This run uses the ASAP7 PDK with modified .lib files. The gates' delay, capacitance and power values were changed, so the results differ from those of the original ASAP7. The other PDK files (.lef, .gds, wire RC) are unchanged.

### src/rtl/seq_match_pkg.sv
// seq_match_pkg: shared definitions for the serial pattern matcher.
//   state_t     : run-controller FSM states (IDLE/ARM/RUN/DONE)
//   STATE_W     : width of the state encoding
//   PAT_RST_DEF : default pattern loaded by clr
package seq_match_pkg;

    localparam int STATE_W = 2;

    typedef enum logic [STATE_W-1:0] {
        ST_IDLE = 2'b00,
        ST_ARM  = 2'b01,
        ST_RUN  = 2'b11,
        ST_DONE = 2'b10
    } state_t;

    localparam logic [2:0] PAT_RST_DEF = 3'b101;

endpackage

### src/rtl/seq_window.sv
// seq_window: match window for seq_match_ctrl.
//   A shift register that holds the most recent bits (the MSB is the oldest), a
//   fill counter that tracks how many fresh bits have entered since the last
//   clear, and the comparator.
// Ports:
//   clk, clr   clock / synchronous active-high reset
//   shift      take x into the window this cycle
//   clear      drop the window contents and the fill count (has priority over shift)
//   x          serial data bit
//   pattern    pattern to compare against
//   full       the window is full once this cycle's bit is in
//   hit        this cycle's bit completes a full window equal to pattern
module seq_window #(
    parameter int PAT_W = 3
) (
    input  logic             clk,
    input  logic             clr,
    input  logic             shift,
    input  logic             clear,
    input  logic             x,
    input  logic [PAT_W-1:0] pattern,
    output logic             full,
    output logic             hit
);

    localparam int FILL_W = $clog2(PAT_W + 1);

    logic [PAT_W-1:0]  window;
    logic [PAT_W-1:0]  win_nxt;
    logic [FILL_W-1:0] fill;

    assign win_nxt = {window[PAT_W-2:0], x};

    // With PAT_W-1 bits already in place, the incoming bit completes the window.
    assign full = (fill >= FILL_W'(PAT_W - 1));
    assign hit  = shift && full && (win_nxt == pattern);

    always_ff @(posedge clk) begin
        if (clr || clear) begin
            window <= '0;
            fill   <= '0;
        end else if (shift) begin
            window <= win_nxt;
            if (fill != FILL_W'(PAT_W))
                fill <= fill + 1'b1;
        end
    end

endmodule

### src/rtl/seq_match_ctrl.sv
// seq_match_ctrl: run controller for a serial bit-pattern matcher.
//   Holds a configurable pattern, arms on start, shifts qualified bits into a
//   match window, counts matches, and stops on reaching the target count, on
//   stop, or (optionally) on timeout.
// Optional feature: define SEQ_MATCH_TIMEOUT_EN to enable the idle-cycle
//   timeout (TIMEOUT_CYC busy cycles without a match abort the run). Without
//   it, timeout is tied to 0.
// Ports:
//   clk, clr      clock / synchronous active-high reset
//   cfg_we        config write strobe (taken in IDLE and DONE only)
//   cfg_pattern   pattern to match, MSB = oldest bit
//   cfg_overlap   1: overlapping matches allowed
//   cfg_target    match count that ends the run, 0 = run until stop
//   start, stop   begin a run / abort a run
//   x, x_valid    serial data bit and its qualifier
//   match         1-cycle pulse, the cycle after the completing bit
//   match_cnt     matches in this run, saturating
//   busy, done    state levels (ARM/RUN, DONE)
//   timeout       set on a timeout abort, cleared by start or clr
module seq_match_ctrl
    import seq_match_pkg::*;
#(
    parameter int               PAT_W       = 3,
    parameter logic [PAT_W-1:0] PAT_RST     = PAT_W'(PAT_RST_DEF),
    parameter int               CNT_W       = 8,
    parameter int               TIMEOUT_CYC = 1000
) (
    input  logic             clk,
    input  logic             clr,
    input  logic             cfg_we,
    input  logic [PAT_W-1:0] cfg_pattern,
    input  logic             cfg_overlap,
    input  logic [CNT_W-1:0] cfg_target,
    input  logic             start,
    input  logic             stop,
    input  logic             x,
    input  logic             x_valid,
    output logic             match,
    output logic [CNT_W-1:0] match_cnt,
    output logic             busy,
    output logic             done,
    output logic             timeout
);

    state_t           state, state_nxt;
    logic [PAT_W-1:0] pat_q;
    logic             ovl_q;
    logic [CNT_W-1:0] tgt_q;

    logic             idle_s, busy_s;
    logic             run_start, stop_acc, shift, win_clear;
    logic             full, hit, tgt_hit, tmo;
    logic [CNT_W-1:0] cnt_inc;

    assign busy_s    = (state == ST_ARM) || (state == ST_RUN);
    assign idle_s    = !busy_s;
    assign run_start = start && idle_s;
    assign stop_acc  = stop && busy_s;
    // stop drops a same-cycle bit, so it can never produce a match.
    assign shift     = x_valid && busy_s && !stop;

    assign cnt_inc = (match_cnt == '1) ? match_cnt : match_cnt + 1'b1;
    assign tgt_hit = hit && (tgt_q != '0) && (cnt_inc == tgt_q);

    // Without overlap a match consumes the window: PAT_W fresh bits are needed.
    assign win_clear = run_start || stop_acc || tmo || (hit && !ovl_q);

    seq_window #(.PAT_W(PAT_W)) u_win (
        .clk     (clk),
        .clr     (clr),
        .shift   (shift),
        .clear   (win_clear),
        .x       (x),
        .pattern (pat_q),
        .full    (full),
        .hit     (hit)
    );

`ifdef SEQ_MATCH_TIMEOUT_EN
    localparam int TMO_W = $clog2(TIMEOUT_CYC + 1);
    logic [TMO_W-1:0] tcnt;

    always_ff @(posedge clk) begin
        if (clr || run_start || hit || !busy_s)
            tcnt <= '0;
        else
            tcnt <= tcnt + 1'b1;
    end

    // A match on the expiring cycle restarts the count; stop wins over expiry.
    assign tmo = busy_s && !stop && !hit && (tcnt == TMO_W'(TIMEOUT_CYC - 1));
`else
    assign tmo = 1'b0;
`endif

    // FSM: state register
    always_ff @(posedge clk) begin
        if (clr)
            state <= ST_IDLE;
        else
            state <= state_nxt;
    end

    // FSM: next state
    always_comb begin
        state_nxt = state;
        unique case (state)
            ST_IDLE, ST_DONE: begin
                if (start)
                    state_nxt = ST_ARM;
            end
            ST_ARM, ST_RUN: begin
                if (stop || tmo)
                    state_nxt = ST_IDLE;
                else if (tgt_hit)
                    state_nxt = ST_DONE;
                else if (hit && !ovl_q)
                    state_nxt = ST_ARM;
                else if (shift && full)
                    state_nxt = ST_RUN;
            end
            default: state_nxt = ST_IDLE;
        endcase
    end

    // FSM: outputs
    always_comb begin
        busy = 1'b0;
        done = 1'b0;
        unique case (state)
            ST_ARM, ST_RUN: busy = 1'b1;
            ST_DONE:        done = 1'b1;
            default:        ;
        endcase
    end

    // Config is frozen while a run is in progress.
    always_ff @(posedge clk) begin
        if (clr) begin
            pat_q <= PAT_RST;
            ovl_q <= 1'b1;
            tgt_q <= '0;
        end else if (cfg_we && idle_s) begin
            pat_q <= cfg_pattern;
            ovl_q <= cfg_overlap;
            tgt_q <= cfg_target;
        end
    end

    always_ff @(posedge clk) begin
        if (clr) begin
            match     <= 1'b0;
            match_cnt <= '0;
            timeout   <= 1'b0;
        end else begin
            match <= hit;
            if (run_start)
                match_cnt <= '0;
            else if (hit)
                match_cnt <= cnt_inc;
            if (run_start)
                timeout <= 1'b0;
            else if (tmo)
                timeout <= 1'b1;
        end
    end

endmodule
### config.mk
export PLATFORM = asap7
export DESIGN_NAME = seq_match_ctrl
export DESIGN_NICKNAME = d
export VERILOG_FILES = /design/src/rtl/seq_match_pkg.sv /design/src/rtl/seq_window.sv /design/src/rtl/seq_match_ctrl.sv
export SDC_FILE = /design/constraint.sdc
export NUM_CORES = 1
export LEC_CHECK = 0
export BUFFER_PORTS_ARGS = -buffer_cell BUFx2_ASAP7_75t_R
export CORE_MARGIN = 1
export CORE_UTILIZATION = 55
export CORNER = TC
export DETAILED_ROUTE_END_ITERATION = 10
export GPL_ROUTABILITY_DRIVEN = 0
export HOLD_SLACK_MARGIN = 2.0
export PLACE_DENSITY_LB_ADDON = 0.15
export SETUP_SLACK_MARGIN = 15.0
export SYNTH_ARGS = -nofsm -noshare
export SYNTH_HDL_FRONTEND = slang
export SYNTH_SLANG_ARGS = --single-unit
export TC_NLDM_LIB_FILES = /design/modified/asap7sc7p5t_AO_RVT_TT_nldm_211120.lib /design/modified/asap7sc7p5t_INVBUF_RVT_TT_nldm_220122.lib /design/modified/asap7sc7p5t_OA_RVT_TT_nldm_211120.lib /design/modified/asap7sc7p5t_SIMPLE_RVT_TT_nldm_211120.lib /design/modified/asap7sc7p5t_SEQ_RVT_TT_nldm_220123.lib
### constraint.sdc
# times in ps, capacitances in fF
create_clock -name clk -period 560 [get_ports clk]
set_input_delay 112 -clock clk [delete_from_list [all_inputs] [get_ports clk]]
set_output_delay 112 -clock clk [all_outputs]
set_load 5 [all_outputs]
### asap7_excerpts/config.mk
# From asap7/config.mk (excerpt)
# The design's config.mk overrides what is set with ?=.
export DONT_USE_CELLS          = *x1p*_ASAP7* *xp*_ASAP7*
export DONT_USE_CELLS          += SDF* ICG*
export IO_PLACER_H             ?= M4
export IO_PLACER_V             ?= M5
export PLACE_DENSITY ?= 0.60
export MIN_ROUTING_LAYER       ?= M2
export MIN_CLK_ROUTING_LAYER   ?= M4
export MAX_ROUTING_LAYER       ?= M7
### asap7_excerpts/tech.lef
# From asap7/lef/asap7_tech_1x_201209.lef (excerpt)
LAYER M2
  TYPE ROUTING ;
  DIRECTION HORIZONTAL ;
  WIDTH 0.018 ;
  PITCH 0.045 0.036 ;
END M2
LAYER M3
  TYPE ROUTING ;
  DIRECTION VERTICAL ;
  PITCH 0.036 ;
  WIDTH 0.018 ;
END M3
LAYER M4
  TYPE ROUTING ;
  DIRECTION HORIZONTAL ;
  PITCH 0.048 ;
  WIDTH 0.024 ;
END M4
LAYER M5
  TYPE ROUTING ;
  DIRECTION VERTICAL ;
  PITCH 0.048 ;
  WIDTH 0.024 ;
END M5
LAYER M6
  TYPE ROUTING ;
  DIRECTION HORIZONTAL ;
  PITCH 0.064 ;
  WIDTH 0.032 ;
END M6
LAYER M7
  TYPE ROUTING ;
  DIRECTION VERTICAL ;
  PITCH 0.064 ;
  WIDTH 0.032 ;
  TYPE ROUTING ;
  DIRECTION VERTICAL ;
END M7
# From asap7/lef/asap7sc7p5t_28_R_1x_220121a.lef (excerpt)
SITE asap7sc7p5t
  CLASS CORE ;
  SIZE 0.054 BY 0.270 ;
END asap7sc7p5t
### asap7_excerpts/setRC.tcl
# From asap7/setRC.tcl (excerpt)
# Resistance in kohm and capacitance in fF, per um of wire. Final timing uses extracted values instead.
set_layer_rc -layer M2 -resistance 4.62311E-02 -capacitance 1.84542E-01
set_layer_rc -layer M3 -resistance 3.63251E-02 -capacitance 1.53955E-01
set_layer_rc -layer M4 -resistance 2.03083E-02 -capacitance 1.89434E-01
set_layer_rc -layer M5 -resistance 1.93005E-02 -capacitance 1.71593E-01
set_layer_rc -layer M6 -resistance 1.18619E-02 -capacitance 1.76146E-01
set_layer_rc -layer M7 -resistance 1.25311E-02 -capacitance 1.47030E-01
set_wire_rc -signal -resistance 3.23151E-02 -capacitance 1.73323E-01
set_wire_rc -clock -resistance 5.13971E-02 -capacitance 1.44549E-01
### asap7_excerpts/modified/cells.lib
/* modified .lib: these are not the original PDK's values */
/* Excerpt of the modified library that the flow read. Cells: for some kinds of gate, the type with
   the most total area after synthesis of run 1. Some cells of the worst setup path after synthesis
   of run 1 are included. Delay tables are given for some arcs of that path, cut to the rows and
   columns near its slews and loads. Where several tables fit an arc's edges, the slowest sets its
   delay; tables that set no delay on this path are left out. Further tables are examples, with
   their first few index points only. Units and nominal conditions, the same in each file, are given
   once. Everything else is left out. */
/* /design/modified/asap7sc7p5t_AO_RVT_TT_nldm_211120.lib (modified) */
library (asap7sc7p5t_AO_RVT_TT_nldm_211120) {
  delay_model : table_lookup;
  capacitive_load_unit (1,ff);
  leakage_power_unit : "1pW";
  time_unit : "1ps";
  voltage_unit : "1V";
  nom_voltage : 0.7;
  lu_table_template (delay_template_7x7_x1) {
    variable_1 : input_net_transition;
    variable_2 : total_output_net_capacitance;
  }
  cell (AO21x1_ASAP7_75t_R) {
    area : 0.08748;
    leakage_power () {
      value : 306.972;
    }
    pin (Y) {
      direction : output;
      function : "(A1 * A2) + (B)";
      timing () {
        related_pin : "A1";
        timing_sense : positive_unate;
        timing_type : combinational;
        cell_rise (delay_template_7x7_x1) {
          index_1 ("5, 10");
          index_2 ("0.72, 1.44");
          values ( \
            "24.9062, 29.7946", \
            "26.5611, 31.4472" \
          );
        }
      }
    }
    pin (A1) {
      direction : input;
      capacitance : 0.505983;
    }
    pin (A2) {
      direction : input;
      capacitance : 0.518718;
    }
    pin (B) {
      direction : input;
      capacitance : 0.519371;
    }
  }
}
/* /design/modified/asap7sc7p5t_INVBUF_RVT_TT_nldm_220122.lib (modified) */
library (asap7sc7p5t_INVBUF_RVT_TT_nldm_211120) {
  lu_table_template (delay_template_7x7_x1) {
    variable_1 : input_net_transition;
    variable_2 : total_output_net_capacitance;
  }
  cell (BUFx2_ASAP7_75t_R) {
    area : 0.0729;
    leakage_power () {
      value : 237.381;
    }
    pin (Y) {
      direction : output;
      function : "A";
      timing () {
        related_pin : "A";
        timing_sense : positive_unate;
        timing_type : combinational;
        cell_rise (delay_template_7x7_x1) {
          index_1 ("5, 10, 20");
          index_2 ("1.44, 2.88");
          values ( \
            "17.3105, 20.6996", \
            "19.1276, 22.4455", \
            "22.4298, 25.7702" \
          );
        }
      }
    }
    pin (A) {
      direction : input;
      capacitance : 0.432766;
    }
  }
  cell (INVx1_ASAP7_75t_R) {
    area : 0.04374;
    leakage_power () {
      value : 125.339;
    }
    pin (Y) {
      direction : output;
      function : "!A";
      timing () {
        related_pin : "A";
        timing_sense : negative_unate;
        timing_type : combinational;
        cell_rise (delay_template_7x7_x1) {
          index_1 ("5, 10");
          index_2 ("0.72, 1.44, 2.88");
          values ( \
            "7.94322, 11.3174, 17.9118", \
            "10.0043, 13.3583, 19.9098" \
          );
        }
      }
    }
    pin (A) {
      direction : input;
      capacitance : 0.638526;
    }
  }
}
/* /design/modified/asap7sc7p5t_OA_RVT_TT_nldm_211120.lib (modified) */
library (asap7sc7p5t_OA_RVT_TT_nldm_211120) {
  lu_table_template (delay_template_7x7_x1) {
    variable_1 : input_net_transition;
    variable_2 : total_output_net_capacitance;
  }
  power_lut_template (power_template_7x7_x1) {
    variable_1 : input_transition_time;
    variable_2 : total_output_net_capacitance;
  }
  cell (OA211x2_ASAP7_75t_R) {
    area : 0.11664;
    leakage_power () {
      value : 250.345;
    }
    pin (Y) {
      direction : output;
      function : "(A1 * B * C) + (A2 * B * C)";
      internal_power () {
        related_pin : "C";
        when : "(!A1 * A2 * B)";
        rise_power (power_template_7x7_x1) {
          index_1 ("5, 10");
          index_2 ("1.44, 2.88");
          values ( \
            "0.257256, 0.265706", \
            "0.254561, 0.263202" \
          );
        }
      }
    }
    pin (A1) {
      direction : input;
      capacitance : 0.356307;
    }
    pin (A2) {
      direction : input;
      capacitance : 0.377343;
    }
    pin (B) {
      direction : input;
      capacitance : 0.287483;
    }
    pin (C) {
      direction : input;
      capacitance : 0.295251;
    }
  }
  cell (OA31x2_ASAP7_75t_R) {
    area : 0.2187;
    pin (Y) {
      direction : output;
      function : "(A1 * B1) + (A2 * B1) + (A3 * B1)";
      timing () {
        related_pin : "A2";
        timing_sense : positive_unate;
        timing_type : combinational;
        cell_rise (delay_template_7x7_x1) {
          index_1 ("20, 40, 80");
          index_2 ("1.44, 2.88, 5.76");
          values ( \
            "36.272, 40.9544, 48.8853", \
            "43.5966, 48.269, 56.2132", \
            "54.7219, 59.5633, 67.6448" \
          );
        }
      }
    }
    pin (A1) {
      direction : input;
      capacitance : 0.643682;
    }
    pin (A2) {
      direction : input;
      capacitance : 0.647011;
    }
    pin (A3) {
      direction : input;
      capacitance : 0.776457;
    }
    pin (B1) {
      direction : input;
      capacitance : 0.366314;
    }
  }
}
/* /design/modified/asap7sc7p5t_SIMPLE_RVT_TT_nldm_211120.lib (modified) */
library (asap7sc7p5t_SIMPLE_RVT_TT_nldm_211120) {
  lu_table_template (delay_template_7x7_x1) {
    variable_1 : input_net_transition;
    variable_2 : total_output_net_capacitance;
  }
  power_lut_template (power_template_7x7_x1) {
    variable_1 : input_transition_time;
    variable_2 : total_output_net_capacitance;
  }
  cell (AND4x2_ASAP7_75t_R) {
    area : 0.11664;
    leakage_power () {
      value : 182.394;
    }
    pin (Y) {
      direction : output;
      function : "(A * B * C * D)";
      timing () {
        related_pin : "A";
        timing_sense : positive_unate;
        timing_type : combinational;
        cell_rise (delay_template_7x7_x1) {
          index_1 ("20, 40, 80");
          index_2 ("1.44, 2.88");
          values ( \
            "54.5121, 61.6321", \
            "63.3389, 70.3949", \
            "76.7592, 83.9694" \
          );
        }
      }
    }
    pin (A) {
      direction : input;
      capacitance : 0.493105;
    }
    pin (B) {
      direction : input;
      capacitance : 0.457459;
    }
    pin (C) {
      direction : input;
      capacitance : 0.455407;
    }
    pin (D) {
      direction : input;
      capacitance : 0.469627;
    }
  }
  cell (NAND2x1_ASAP7_75t_R) {
    area : 0.08748;
    leakage_power () {
      value : 250.898;
    }
    pin (Y) {
      direction : output;
      function : "(!A) + (!B)";
      timing () {
        related_pin : "A";
        timing_sense : negative_unate;
        timing_type : combinational;
        cell_rise (delay_template_7x7_x1) {
          index_1 ("5, 10");
          index_2 ("0.72, 1.44, 2.88");
          values ( \
            "14.7355, 18.9446, 27.1544", \
            "17.1713, 21.5187, 29.701" \
          );
        }
      }
      internal_power () {
        related_pin : "B";
        rise_power (power_template_7x7_x1) {
          index_1 ("5, 10");
          index_2 ("0.72, 1.44");
          values ( \
            "0.298598, 0.310476", \
            "0.286851, 0.296157" \
          );
        }
      }
    }
    pin (A) {
      direction : input;
      capacitance : 0.722834;
    }
    pin (B) {
      direction : input;
      capacitance : 0.722942;
    }
  }
  cell (NOR2x1_ASAP7_75t_R) {
    area : 0.08748;
    leakage_power () {
      value : 122.274;
    }
    pin (Y) {
      direction : output;
      function : "(!A * !B)";
      timing () {
        related_pin : "A";
        timing_sense : negative_unate;
        timing_type : combinational;
        cell_rise (delay_template_7x7_x1) {
          index_1 ("20, 40");
          index_2 ("2.88, 5.76, 11.52");
          values ( \
            "23.0841, 34.6986, 57.8266", \
            "28.1714, 40.2777, 63.4603" \
          );
        }
      }
    }
    pin (A) {
      direction : input;
      capacitance : 0.791074;
    }
    pin (B) {
      direction : input;
      capacitance : 0.803572;
    }
  }
  cell (OR3x1_ASAP7_75t_R) {
    area : 0.08748;
    leakage_power () {
      value : 173.864;
    }
    pin (Y) {
      direction : output;
      function : "(A) + (B) + (C)";
      timing () {
        related_pin : "C";
        timing_sense : positive_unate;
        timing_type : combinational;
        cell_fall (delay_template_7x7_x1) {
          index_1 ("10, 20");
          index_2 ("0.72, 1.44, 2.88");
          values ( \
            "47.0999, 52.9267, 62.566", \
            "50.4833, 56.302, 65.9014" \
          );
        }
      }
    }
    pin (A) {
      direction : input;
      capacitance : 0.550103;
    }
    pin (B) {
      direction : input;
      capacitance : 0.514348;
    }
    pin (C) {
      direction : input;
      capacitance : 0.514614;
    }
  }
  cell (TIELOx1_ASAP7_75t_R) {
    area : 0.04374;
    leakage_power () {
      value : 3.50985;
    }
    pin (L) {
      direction : output;
      function : "0";
    }
  }
  cell (XNOR2x2_ASAP7_75t_R) {
    area : 0.16038;
    leakage_power () {
      value : 470.709;
    }
    pin (Y) {
      direction : output;
      function : "(A * B) + (!A * !B)";
      timing () {
        related_pin : "A";
        timing_sense : negative_unate;
        timing_type : combinational;
        when : "!B";
        cell_fall (delay_template_7x7_x1) {
          index_1 ("5, 10");
          index_2 ("1.44, 2.88");
          values ( \
            "56.0381, 62.0672", \
            "58.8189, 64.8464" \
          );
        }
      }
    }
    pin (A) {
      direction : input;
      capacitance : 0.758671;
    }
    pin (B) {
      direction : input;
      capacitance : 0.733471;
    }
  }
}
/* /design/modified/asap7sc7p5t_SEQ_RVT_TT_nldm_220123.lib (modified) */
library (asap7sc7p5t_SEQ_RVT_TT_nldm_220123) {
  lu_table_template (delay_template_7x7) {
    variable_1 : input_net_transition;
    variable_2 : total_output_net_capacitance;
  }
  power_lut_template (passive_power_template_7x1) {
    variable_1 : input_transition_time;
  }
  cell (DFFHQNx1_ASAP7_75t_R) {
    area : 0.2916;
    leakage_power () {
      value : 581.235;
    }
    pin (QN) {
      direction : output;
      function : "IQN";
      timing () {
        related_pin : "CLK";
        timing_sense : non_unate;
        timing_type : rising_edge;
        cell_rise (delay_template_7x7) {
          index_1 ("5, 10, 20");
          index_2 ("0.72, 1.44, 2.88");
          values ( \
            "45.9479, 50.7233, 58.501", \
            "47.6391, 52.4199, 60.1992", \
            "50.8322, 55.6144, 63.3929" \
          );
        }
      }
    }
    pin (CLK) {
      direction : input;
      capacitance : 0.52221;
      internal_power () {
        when : "(!D * !QN)";
        fall_power (passive_power_template_7x1) {
          index_1 ("5, 10, 20");
          values ( \
            "1.13046, 1.1237, 1.11208" \
          );
        }
      }
    }
    pin (D) {
      direction : input;
      capacitance : 0.614704;
    }
    ff (IQN,IQNN) {
      clocked_on : "CLK";
      next_state : "!D";
    }
  }
}
Results with the modified .lib:
* Use of the excerpt's cells after synthesis of run 1
Instances and area:
- DFFHQNx1 | number 27, area 7.873 µm²
- NAND2x1 | number 24, area 2.100 µm²
- OA211x2 | number 14, area 1.633 µm²
- BUFx2 | number 19, area 1.385 µm²
- XNOR2x2 | number 6, area 0.962 µm²
- OR3x1 | number 10, area 0.875 µm²
- AO21x1 | number 9, area 0.787 µm²
- INVx1 | number 18, area 0.787 µm²
- NOR2x1 | number 8, area 0.700 µm²
- AND4x2 | number 4, area 0.467 µm²
- OA31x2 | number 2, area 0.437 µm²
- TIELOx1 | number 1, area 0.044 µm²
- other types (22) | number 56, area 6.736 µm²
- all cells | number 198, area 24.786 µm²

* Cell delays on the worst setup path before layout of run 1
Ideal clock, no wire load.
Start of the path: kind input -> register, arrival at the input port 112.0 ps
Arc by arc:
- XNOR2x2 | pins A->Y, transitions rise->fall, input transition 0.0 ps, fanout 1, load 0.51 fF, cell delay 49.4 ps
- OR3x1 | pins C->Y, transitions fall->fall, input transition 14.7 ps, fanout 4, load 2.36 fF, cell delay 60.7 ps
- NOR2x1 | pins A->Y, transitions fall->rise, input transition 36.8 ps, fanout 9, load 4.78 fF, cell delay 35.3 ps
- AND4x2 | pins A->Y, transitions rise->rise, input transition 51.5 ps, fanout 2, load 0.77 fF, cell delay 63.9 ps
- AND5x1 | pins C->Y, transitions rise->rise, input transition 21.4 ps, fanout 1, load 0.64 fF, cell delay 62.1 ps
- OA31x2 | pins A2->Y, transitions rise->rise, input transition 24.3 ps, fanout 1, load 0.61 fF, cell delay 35.1 ps
End of the path: data arrival time 418.5 ps, required time 540.0 ps, setup slack 121.5 ps

Results with the modified .lib:
==> results of run 1 <==
## cell usage in the layout, fill, tap and decap left out
cell type  instances
XNOR2x2            6
INVx4              1
OAI21x1            6
OR2x2              5
NOR2x1             8
OR4x2              2
AND4x1             2
INVx1             18
AND4x2             4
DFFHQNx1          27
OA21x2             3
OR3x1             10
NAND3x1            2
BUFx2             32
AO21x1             9
OA31x2             2
XNOR2x1            1
AO211x2            1
AO221x1            1
NAND2x1           24
XOR2x2             2
AOI211x1           2
TIELOx1            1
OR3x2              1
AND3x1             5
AOI21x1            1
AND5x1             3
AND2x2             3
OR4x1              6
OA211x2           14
AO31x2             1
## critical path, delay by kind of cell (launching register included)
family	cells	cell delay, ps
xor gates and xnor gates	1	43
AOI/OAI and AO/OA	1	37
and+or+nand+nor	4	283
DFF	1	81
## path summary, 6_finish.rpt
kind | from | end
worst min-delay path | u_win.fill[0] | u_win.fill[0]
worst min register to register | u_win.fill[0] | u_win.fill[0]
worst max-delay path | match_cnt[2] | state[1]
worst max register to register | match_cnt[2] | state[1]
## metrics by stage
step / hold slack [ps] / std cells / setup slack, ps / utilization, %
2_1_floorplan: 67.6 / 198 / 122 / -
3_3_place_gp: 69.7 / 247 / 88.7 / 59.8
3_5_place_dp: 70.9 / 247 / 82.2 / 59.8
4_1_cts: 70.4 / 251 / 109 / 60.5
5_1_grt: 73.0 / 251 / 95.7 / 60.5
6_report: 69.5 / 251 / 107 / 60.5
## sequential cells by signal, indices dropped and copies added (netlist names)
name / flops
match_cnt: 8
tgt_q: 8
pat_q: 3
state: 2
u_win.fill: 2
u_win.window: 2
match: 1
ovl_q: 1
## routing by layer
metal	vias up	part of all wire [%]	routed length, um	GRT usage, %
M1	670	-	-	-
M2	929	41	170	15.7
M3	81	47	193	13.2
M4	25	6.3	26	1.77
M5	0	5.3	22	3.20
M6	0	0	0	0
M7	-	0	0	0
## cell families (layout without fill, tap and decap cells)
family,Yosys count,in the layout
compound gates,40,40
xor+xnor,9,9
buf+inv,46,51
flops,27,27
other cells,1,1
simple gates,75,75
## power by group
part           total, uW  switching, uW  leakage (uW)  internal [uW]
registers            119           2.22        0.0151            117
clock network       32.7           20.1      0.000607           12.6
logic               19.6           6.23        0.0303           13.3
total                171           28.5        0.0460            143
## cell type report
type | instances | area [um^2] | share of cell area, %
Tie cell | 1 | 0.0437 | 0.168
Tap cell | 48 | 1.40 | 5.38
Clock buffer | 3 | 0.219 | 0.840
Timing Repair Buffer | 29 | 2.11 | 8.12
Clock inverter | 1 | 0.0875 | 0.336
Inverter | 18 | 0.787 | 3.03
Sequential cell | 27 | 7.87 | 30.3
Multi-Input combinational cell | 124 | 13.5 | 51.9
==> impl_results.md, run 1 <==
- Outcome: complete, no violations
- Critical-path cell list: OR4x1 > OR4x1 > NAND2x1 > XNOR2x1 > AND5x1 > OA31x2
- Most frequent cells after synthesis: DFFHQNx1, NAND2x1, BUFx2, INVx1, OA211x2
- Hold Path Class: reg -> reg
- First-pass GRT wire length: 703 um
- Max_cap viols: 0
- Post-DR wirelength/cell: 1.65 um
- Max Slew Vio Count: 0
- CP dominant cell by count: OR4x1
- Final period utilization: between 80% and 90%
- Post-route cell area: ~26 um^2
- Syn_nets: 217
- Placed instance area: between 20 and 30 um^2
- Top post-synthesis cells by area: DFFHQNx1, NAND2x1, OA211x2, BUFx2, XNOR2x2
- Total power: 171 uW
- Mapped Cells: 198
- Compound-cell area share of the yosys netlist: 19.9%
- DIE AREA: 75.9 um^2
- # IOs: 31
- Top FF cell, synth: DFFHQNx1
- Count leader, synth: DFFHQNx1
- Synth top area share: around a third
- Gr ovfl total: 0
- Average cell area after synthesis: between 0.1 and 0.15 um^2
- Initial Util: 57.6%
- Main combinational cell family by area after synthesis: simple AND/OR/NAND/NOR gates
- Clk Latency, worst-skew pair: 56 ps
- IO Port Bufs: 29
- Yosys reg bits: 27
- Yosys warns: 1
- Yosys top cell by area: DFFHQNx1
- CTS sink cnt: 27
- Highest Clock Rate: 2210 MHz
- Area delta synth->final: 5.00%
- DR iter-0 viols: 57
- Final Critical Period: 453 ps
- Actual slew at the worst max-slew pin: 223 ps
- Row count: 24
- Post-route DRC violation count: 0
- Number of endpoints failing setup at the final stage: 0
- Seq/Total Area, Yosys: 31.8%
- Fill count: 244
- Vias in the first global route: 1614
- CTS H-tree depth: 1
- R2r worst-path depth: 6
- WL final: 413 um
- Worst slew margin: 30.4%
- Max VDD drop: 0.00173 V
- CTS max path bufs: 2
- Clock slew at reported path FFs: 54 ps
- CP max stage delay: 109 ps
- Adder-cell share of the synthesized area: 0%
- Synthesized cell area: 24.8 um^2
- Slowest CP cell: OR4x1
- R2R Setup Slk: 107 ps
- Simple-gate portion of the synthesized area: 28.6%
- Vias per inst: ~6.8
- Remaining antenna violation count: 0
- Vias post-DR: approximately 1700
- Die Ht: 8.71 um
- CTS tree: done
- Share of cells above drive strength 1: roughly 38%
- Tot GR Track Use: 6.95%
- Clock skew: between 5 and 6 ps
- # Post-CTS Setup Buffers: 0
- Drt first pass iters: 2
- CP Launch Type: flip-flop
- Cell area power density: 6580 mW/mm^2
- XOR/XNOR Fraction of Synth Area: 5.88%
- WP data required: 608 ps
- Hold depth: 1
- Final Hold Vio Count: 0
- Synth async-reset ratio: 0%
- Root buffer cell: BUFx2
- Hold Buf Count CTS: 0
- Nets: about 220
- Max Fanout on Critical Path: 7
- Post-CTS sizing: 0
- Critical path arrival: between 500 and 600 ps
- Diode count: 0
- Core Area: 43.0 um^2
- Pin count of the biggest net entering global routing: 25
- Chip width: 8.71 um
- Yosys cell types: 34
- Static leakage: 0.0460 uW
- CTS buffer count: 3
- DP HPWL: 318 um
- Setup_tns: 0 ps
- RSZ-0062 raised after global routing: false
- CP Capture Type: flip-flop
- CP Class: reg -> reg
Power figures use the tool's default switching activity.
==> run 2: changes to the inputs <==
- clock period: 560 -> 469 ps (I/O delays scaled with it)
Results with the modified .lib:
==> run 2 against run 1 <==
Worst hold slack worse by 12 ps. Fmax is 7.4% higher. Largest power group unchanged. Sequential share of layout area is 0.98 points lower. Largest cell class unchanged. Core utilization rose by 2.0 points.
==> impl_results.md, run 2 (same netlist as run 1, synthesis figures left out) <==
- Outcome: complete, no violations
- Final hold slack: 57.5 ps (-12.0 ps)
- Initial Util: 57.6% (unchanged)
- Final Hold Vio Count: 0 (unchanged)
- Final period utilization: 90.0% (+9.1 points)
- CP dominant cell by count: AND5x1
- Static leakage: 0.0495 uW (+7.5%)
- CTS buffer count: 3 (unchanged)
- DP HPWL: 341 um (+7.3%)
- M3 wire len: 204 um (+5.7%)
- CTS H-tree depth: 1 (unchanged)
- CP Class: reg -> reg
- DIE AREA: 75.9 um^2 (unchanged)
- Max Fanout on Critical Path: 7 (unchanged)
- Max VDD drop: 0.00181 V (+4.4%)
- IO Port Bufs: 29 (unchanged)
- Core Area: 43.0 um^2 (unchanged)
- WL final: 420 um (+1.7%)
- Final Critical Period: 422 ps (-31.2 ps)
- Max Slew Vio Count: 0 (unchanged)
- CTS max path bufs: 2 (unchanged)
- Row count: 24 (unchanged)
- Diode count: 0 (unchanged)
- Vias in the first global route: 1619 (+0.31%)
- Commonest non-fill, non-tap cell in the layout: BUFx2
- Clock slew at reported path FFs: 51 ps (-3 ps)
- CTS sink cnt: 27 (unchanged)
- Drt first pass iters: 3 (+1)
- Worst slew margin: 70.2% (+40 points)
- Remaining antenna violation count: 0 (unchanged)
- RSZ-0062 raised after global routing: false
- Slowest CP cell: OR4x1
- Fill count: 252 (+3.3%)
- Area delta synth->final: 8.53%
- Commonest cells after routing, fill and taps aside: BUFx2, DFFHQNx1, NAND2x1, INVx1, OA211x2
- Clock skew: 8.43 ps (+2.76 ps)
- Critical path arrival: 469 ps (-33 ps)
- CP max stage delay: 101 ps (-8 ps)
- Crit-path leading delay family: simple AND/OR/NAND/NOR gates
- Clk Latency, worst-skew pair: 57 ps (about the same)
- Root buffer cell: BUFx2
- WL M2: 171 um (+0.59%)
- Nets: 233 (+4.5%)
- Share of cells above drive strength 1: 40.8% (+2.9 points)
- Chip width: 8.71 um (unchanged)
- WP data required: 515 ps (-93 ps)
- Actual slew at the worst max-slew pin: 95.5 ps (-127 ps)
- Highest Clock Rate: 2370 MHz (+7.4%)
- Pin count of the biggest net entering global routing: 25 (unchanged)
- CP Launch Type: flip-flop
- R2R Setup Slk: 47 ps (-60 ps)
- DR iter-0 viols: 36 (-37%)
- Post-route DRC violation count: 0 (unchanged)
- CTS tree: done
- # IOs: 31 (unchanged)
- M4 layer wire length in the routed design: 18 um (-31%)
- Largest regs: match_cnt (8), tgt_q (8), pat_q (3)
- Setup_tns: 0 ps (unchanged)
- Post-CTS sizing: 0 (unchanged)
- Area of the multi-input gates: 13.5 um^2 (unchanged)
- Core Util, Final: 62.5% (+2.0 points)
- First-pass GRT wire length: 700 um (-0.43%)
- Register area: 7.87 um^2 (unchanged)
- Cell area power density: 7580 mW/mm^2 (+15%)
- CP Capture Type: flip-flop
- Post-DR wirelength/cell: 1.61 um (-2.2%)
- Number of endpoints failing setup at the final stage: 0 (unchanged)
- Gr ovfl total: 0 (unchanged)
- Max_cap viols: 0 (unchanged)
- Die Ht: 8.71 um (unchanged)
- Vias post-DR: 1683 (-1.3%)
- Hold Path Class: in -> reg
- Vias per inst: 6.45 (-5.1%)
- Bufs and invs on worst path: 0 (unchanged)
- Tot GR Track Use: 6.95% (about the same)
- Critical-path cell list: OR4x1 > NAND2x1 > AO21x1 > AND5x1 > AND5x1 > OA31x2
- # Post-CTS Setup Buffers: 0 (unchanged)
- Hold Buf Count CTS: 0 (unchanged)
## run 2: cell count changes in the layout (fill, tap and decap cells not counted), sizes merged
cell,before,now
BUF,32,42
## run 2: routing by layer
layer	vias up	track usage (%)	part of all wire [%]
M2	916	15.0	41
M7	-	0	0
M3	54	14.1	49
M5	0	3.14	6.0
M4	22	1.50	4.3
M1	691	-	-
M6	0	0	0
## run 2: report_power, final
group / switching [uW] / internal [uW]
logic: 7.36 / 16.0
registers: 2.66 / 139
clock network: 23.7 / 15.0
total: 33.7 / 170
## run 2: cell type report
type,count,share of cell area (%)
multi-input combinational,124,50.2
clock buffer,3,0.813
tap,48,5.20
clock inverter,1,0.325
inverter,18,2.93
sequential,27,29.3
timing repair buffer,39,11.1
tie,1,0.163
## run 2: worst paths after layout
kind / startpoint / end / cells after the start
hold reg to reg: u_win.fill[0] / u_win.fill[0] / 1
hold / removal: clr / state[0] / 2
setup reg to reg: match_cnt[2] / state[1] / 6
setup / recovery: match_cnt[2] / state[1] / 6
## run 2: stage by stage
stage / setup slack, ps / instances / cell area [um^2] / power (uW)
final: 46.7 / 261 / 26.9 / 204
after floorplan: 48.7 / 198 / 24.8 / 170
after global placement: 34.8 / 257 / 26.6 / 171
after CTS: 47.9 / 261 / 26.9 / 204
after global routing: 35.6 / 261 / 26.9 / 207
after detailed placement: 30.5 / 257 / 26.6 / 171
## run 2: worst register-to-register path, delay by kind of cell, from the launching register on
kind	cells	stage delay, ps
and+or+nand+nor	4	276
AOI/OAI and AO/OA	2	78
DFF	1	61
==> run 3: changes to the inputs <==
- CORE_ASPECT_RATIO: default -> 0.9
Results with the modified .lib:
==> run 3 against run 2 <==
Routed wire length shrank 3.8%. Critical path depth is the same. Worst hold slack got worse by 0.64 ps. Largest cell class unchanged. Clock power down 3%. Setup slack worse by 13 ps. Global-route usage rose by 0.16 points.
==> impl_results.md, run 3 (same netlist as run 1, synthesis figures left out) <==
- Highest Clock Rate: 2300 MHz (-3.0%)
- Post-route DRC violation count: 0 (unchanged)
- Share of cells above drive strength 1: 40.3% (-0.56 points)
- Post-CTS sizing: 0 (unchanged)
- Setup WS pre-CTS: 32.2 ps (+1.75 ps)
- Drt first pass iters: 3 (unchanged)
- Worst slew margin: 72.2% (+2.0 points)
- CTS sink cnt: 27 (unchanged)
- Largest regs: match_cnt (8), tgt_q (8), pat_q (3)
- Final period utilization: 92.8% (+2.8 points)
- Outcome: complete, no violations
- CTS buffer count: 3 (unchanged)
- Post-DR wirelength/cell: 1.57 um (-2.3%)
- Register area: 7.87 um^2 (unchanged)
- IO Port Bufs: 29 (unchanged)
- Hold Buf Count CTS: 0 (unchanged)
- Area of the multi-input gates: 13.5 um^2 (unchanged)
- Setup_tns: 0 ps (unchanged)
- Max Fanout on Critical Path: 8 (+1)
- Chip width: 9.08 um (+4.2%)
- Clock slew at reported path FFs: 53 ps (+2 ps)
- Core Area: 43.6 um^2 (+1.3%)
- Vias per inst: 6.47 (+0.29%)
- Clock skew: 5.79 ps (-2.64 ps)
- CP Class: reg -> reg
- First-pass GRT wire length: 699 um (-0.14%)
- CTS tree: done
- Number of endpoints failing setup at the final stage: 0 (unchanged)
- Tot GR Track Use: 7.11% (+0.16 points)
- WP data required: 511 ps (-4 ps)
- Max VDD drop: 0.00288 V (+59%)
- Commonest cells after routing, fill and taps aside: BUFx2, DFFHQNx1, NAND2x1, INVx1, OA211x2
- Fill count: 255 (+1.2%)
- Initial Util: 56.9% (-0.73 points)
- Cell area power density: 7610 mW/mm^2 (+0.36%)
- Max_cap viols: 0 (unchanged)
- Area delta synth->final: 7.59%
- Pin count of the biggest net entering global routing: 21 (-16%)
- Actual slew at the worst max-slew pin: 89.1 ps (-6.38 ps)
- Remaining antenna violation count: 0 (unchanged)
- CP startpoint: match_cnt[5]
- Die Ht: 8.37 um (-4.0%)
- Row count: 23 (-4.2%)
- Vias post-DR: 1662 (-1.2%)
- Nets: 231 (-0.86%)
- WL final: 404 um (-3.8%)
- Gr ovfl total: 0 (unchanged)
- Diode count: 0 (unchanged)
- Clk Latency, worst-skew pair: 54 ps (-3 ps)
- Max Slew Vio Count: 0 (unchanged)
- RR Startpoint: match_cnt[5]
- Commonest non-fill, non-tap cell in the layout: BUFx2
- Critical path arrival: 478 ps (+9 ps)
- Final Critical Period: 435 ps (+13.0 ps)
- RSZ-0062 raised after global routing: false
- CP Capture Type: flip-flop
- Hold Path Class: in -> reg
- CP Launch Type: flip-flop
- DIE AREA: 75.9 um^2 (about the same)
- Final Hold Vio Count: 0 (unchanged)
- # Post-CTS Setup Buffers: 0 (unchanged)
- Final worst slack: 33.7 ps (-13.0 ps)
- R2R Setup Slk: 34 ps (-13 ps)
- Root buffer cell: BUFx2
- HP Start: clr
- Hold depth: 2 (unchanged)
- CTS max path bufs: 2 (unchanged)
- Static leakage: 0.0488 uW (-1.5%)
- Vias in the first global route: 1642 (+1.4%)
- CTS H-tree depth: 1 (unchanged)
- DR iter-0 viols: 14 (-61%)
- DP HPWL: 325 um (-4.7%)
- R2r worst-path depth: 6 (unchanged)
- # IOs: 31 (unchanged)
[run 3: path summary, 6_finish.rpt]
path	end
setup / recovery	state[1]
hold / removal	state[0]
setup reg to reg	state[1]
hold reg to reg	u_win.fill[1]
[run 3: area by class of cell]
cell class              count  area share (%)
clock buffers               3           0.820
clock inverters             1           0.328
inverters                  18            2.95
multi-input cells         124            50.6
flip-flops and latches     27            29.5
well taps                  46            5.03
tie cells                   1           0.164
repair buffers             37            10.6
[run 3: metal layers]
layer | up-vias | routed length (um) | GRT usage, %
M5 | 0 | 13 | 2.04
M3 | 84 | 189 | 13.4
M6 | 0 | 0 | 0
M2 | 873 | 170 | 16.8
M1 | 687 | - | -
M7 | - | 0 | 0
M4 | 18 | 30 | 2.47
[run 3: stage by stage]
stage | cells | hold WS [ps] | total power [uW] | util, % | area, um^2
3_3_place_gp | 253 | 69.4 | 171 | 60.5 | 26.4
6_report | 257 | 56.9 | 203 | 61.2 | 26.7
2_1_floorplan | 198 | 67.6 | 170 | - | 24.8
3_5_place_dp | 253 | 70.6 | 171 | 60.5 | 26.4
5_1_grt | 257 | 54.4 | 207 | 61.2 | 26.7
4_1_cts | 257 | 55.2 | 204 | 61.2 | 26.7
[run 3: report_power, final]
group | switching (uW) | internal [uW]
Clock | 22.7 | 15.0
Combinational | 7.33 | 16.0
Sequential | 2.65 | 139
Total | 32.7 | 170
[run 3: worst max-delay path, cell delays in order, from the launching register on]
cell and delay (ps):
DFFHQNx1 84, OR4x1 98, AO31x2 50, XNOR2x2 51
AND3x1 38, AND5x1 65, OA31x2 37
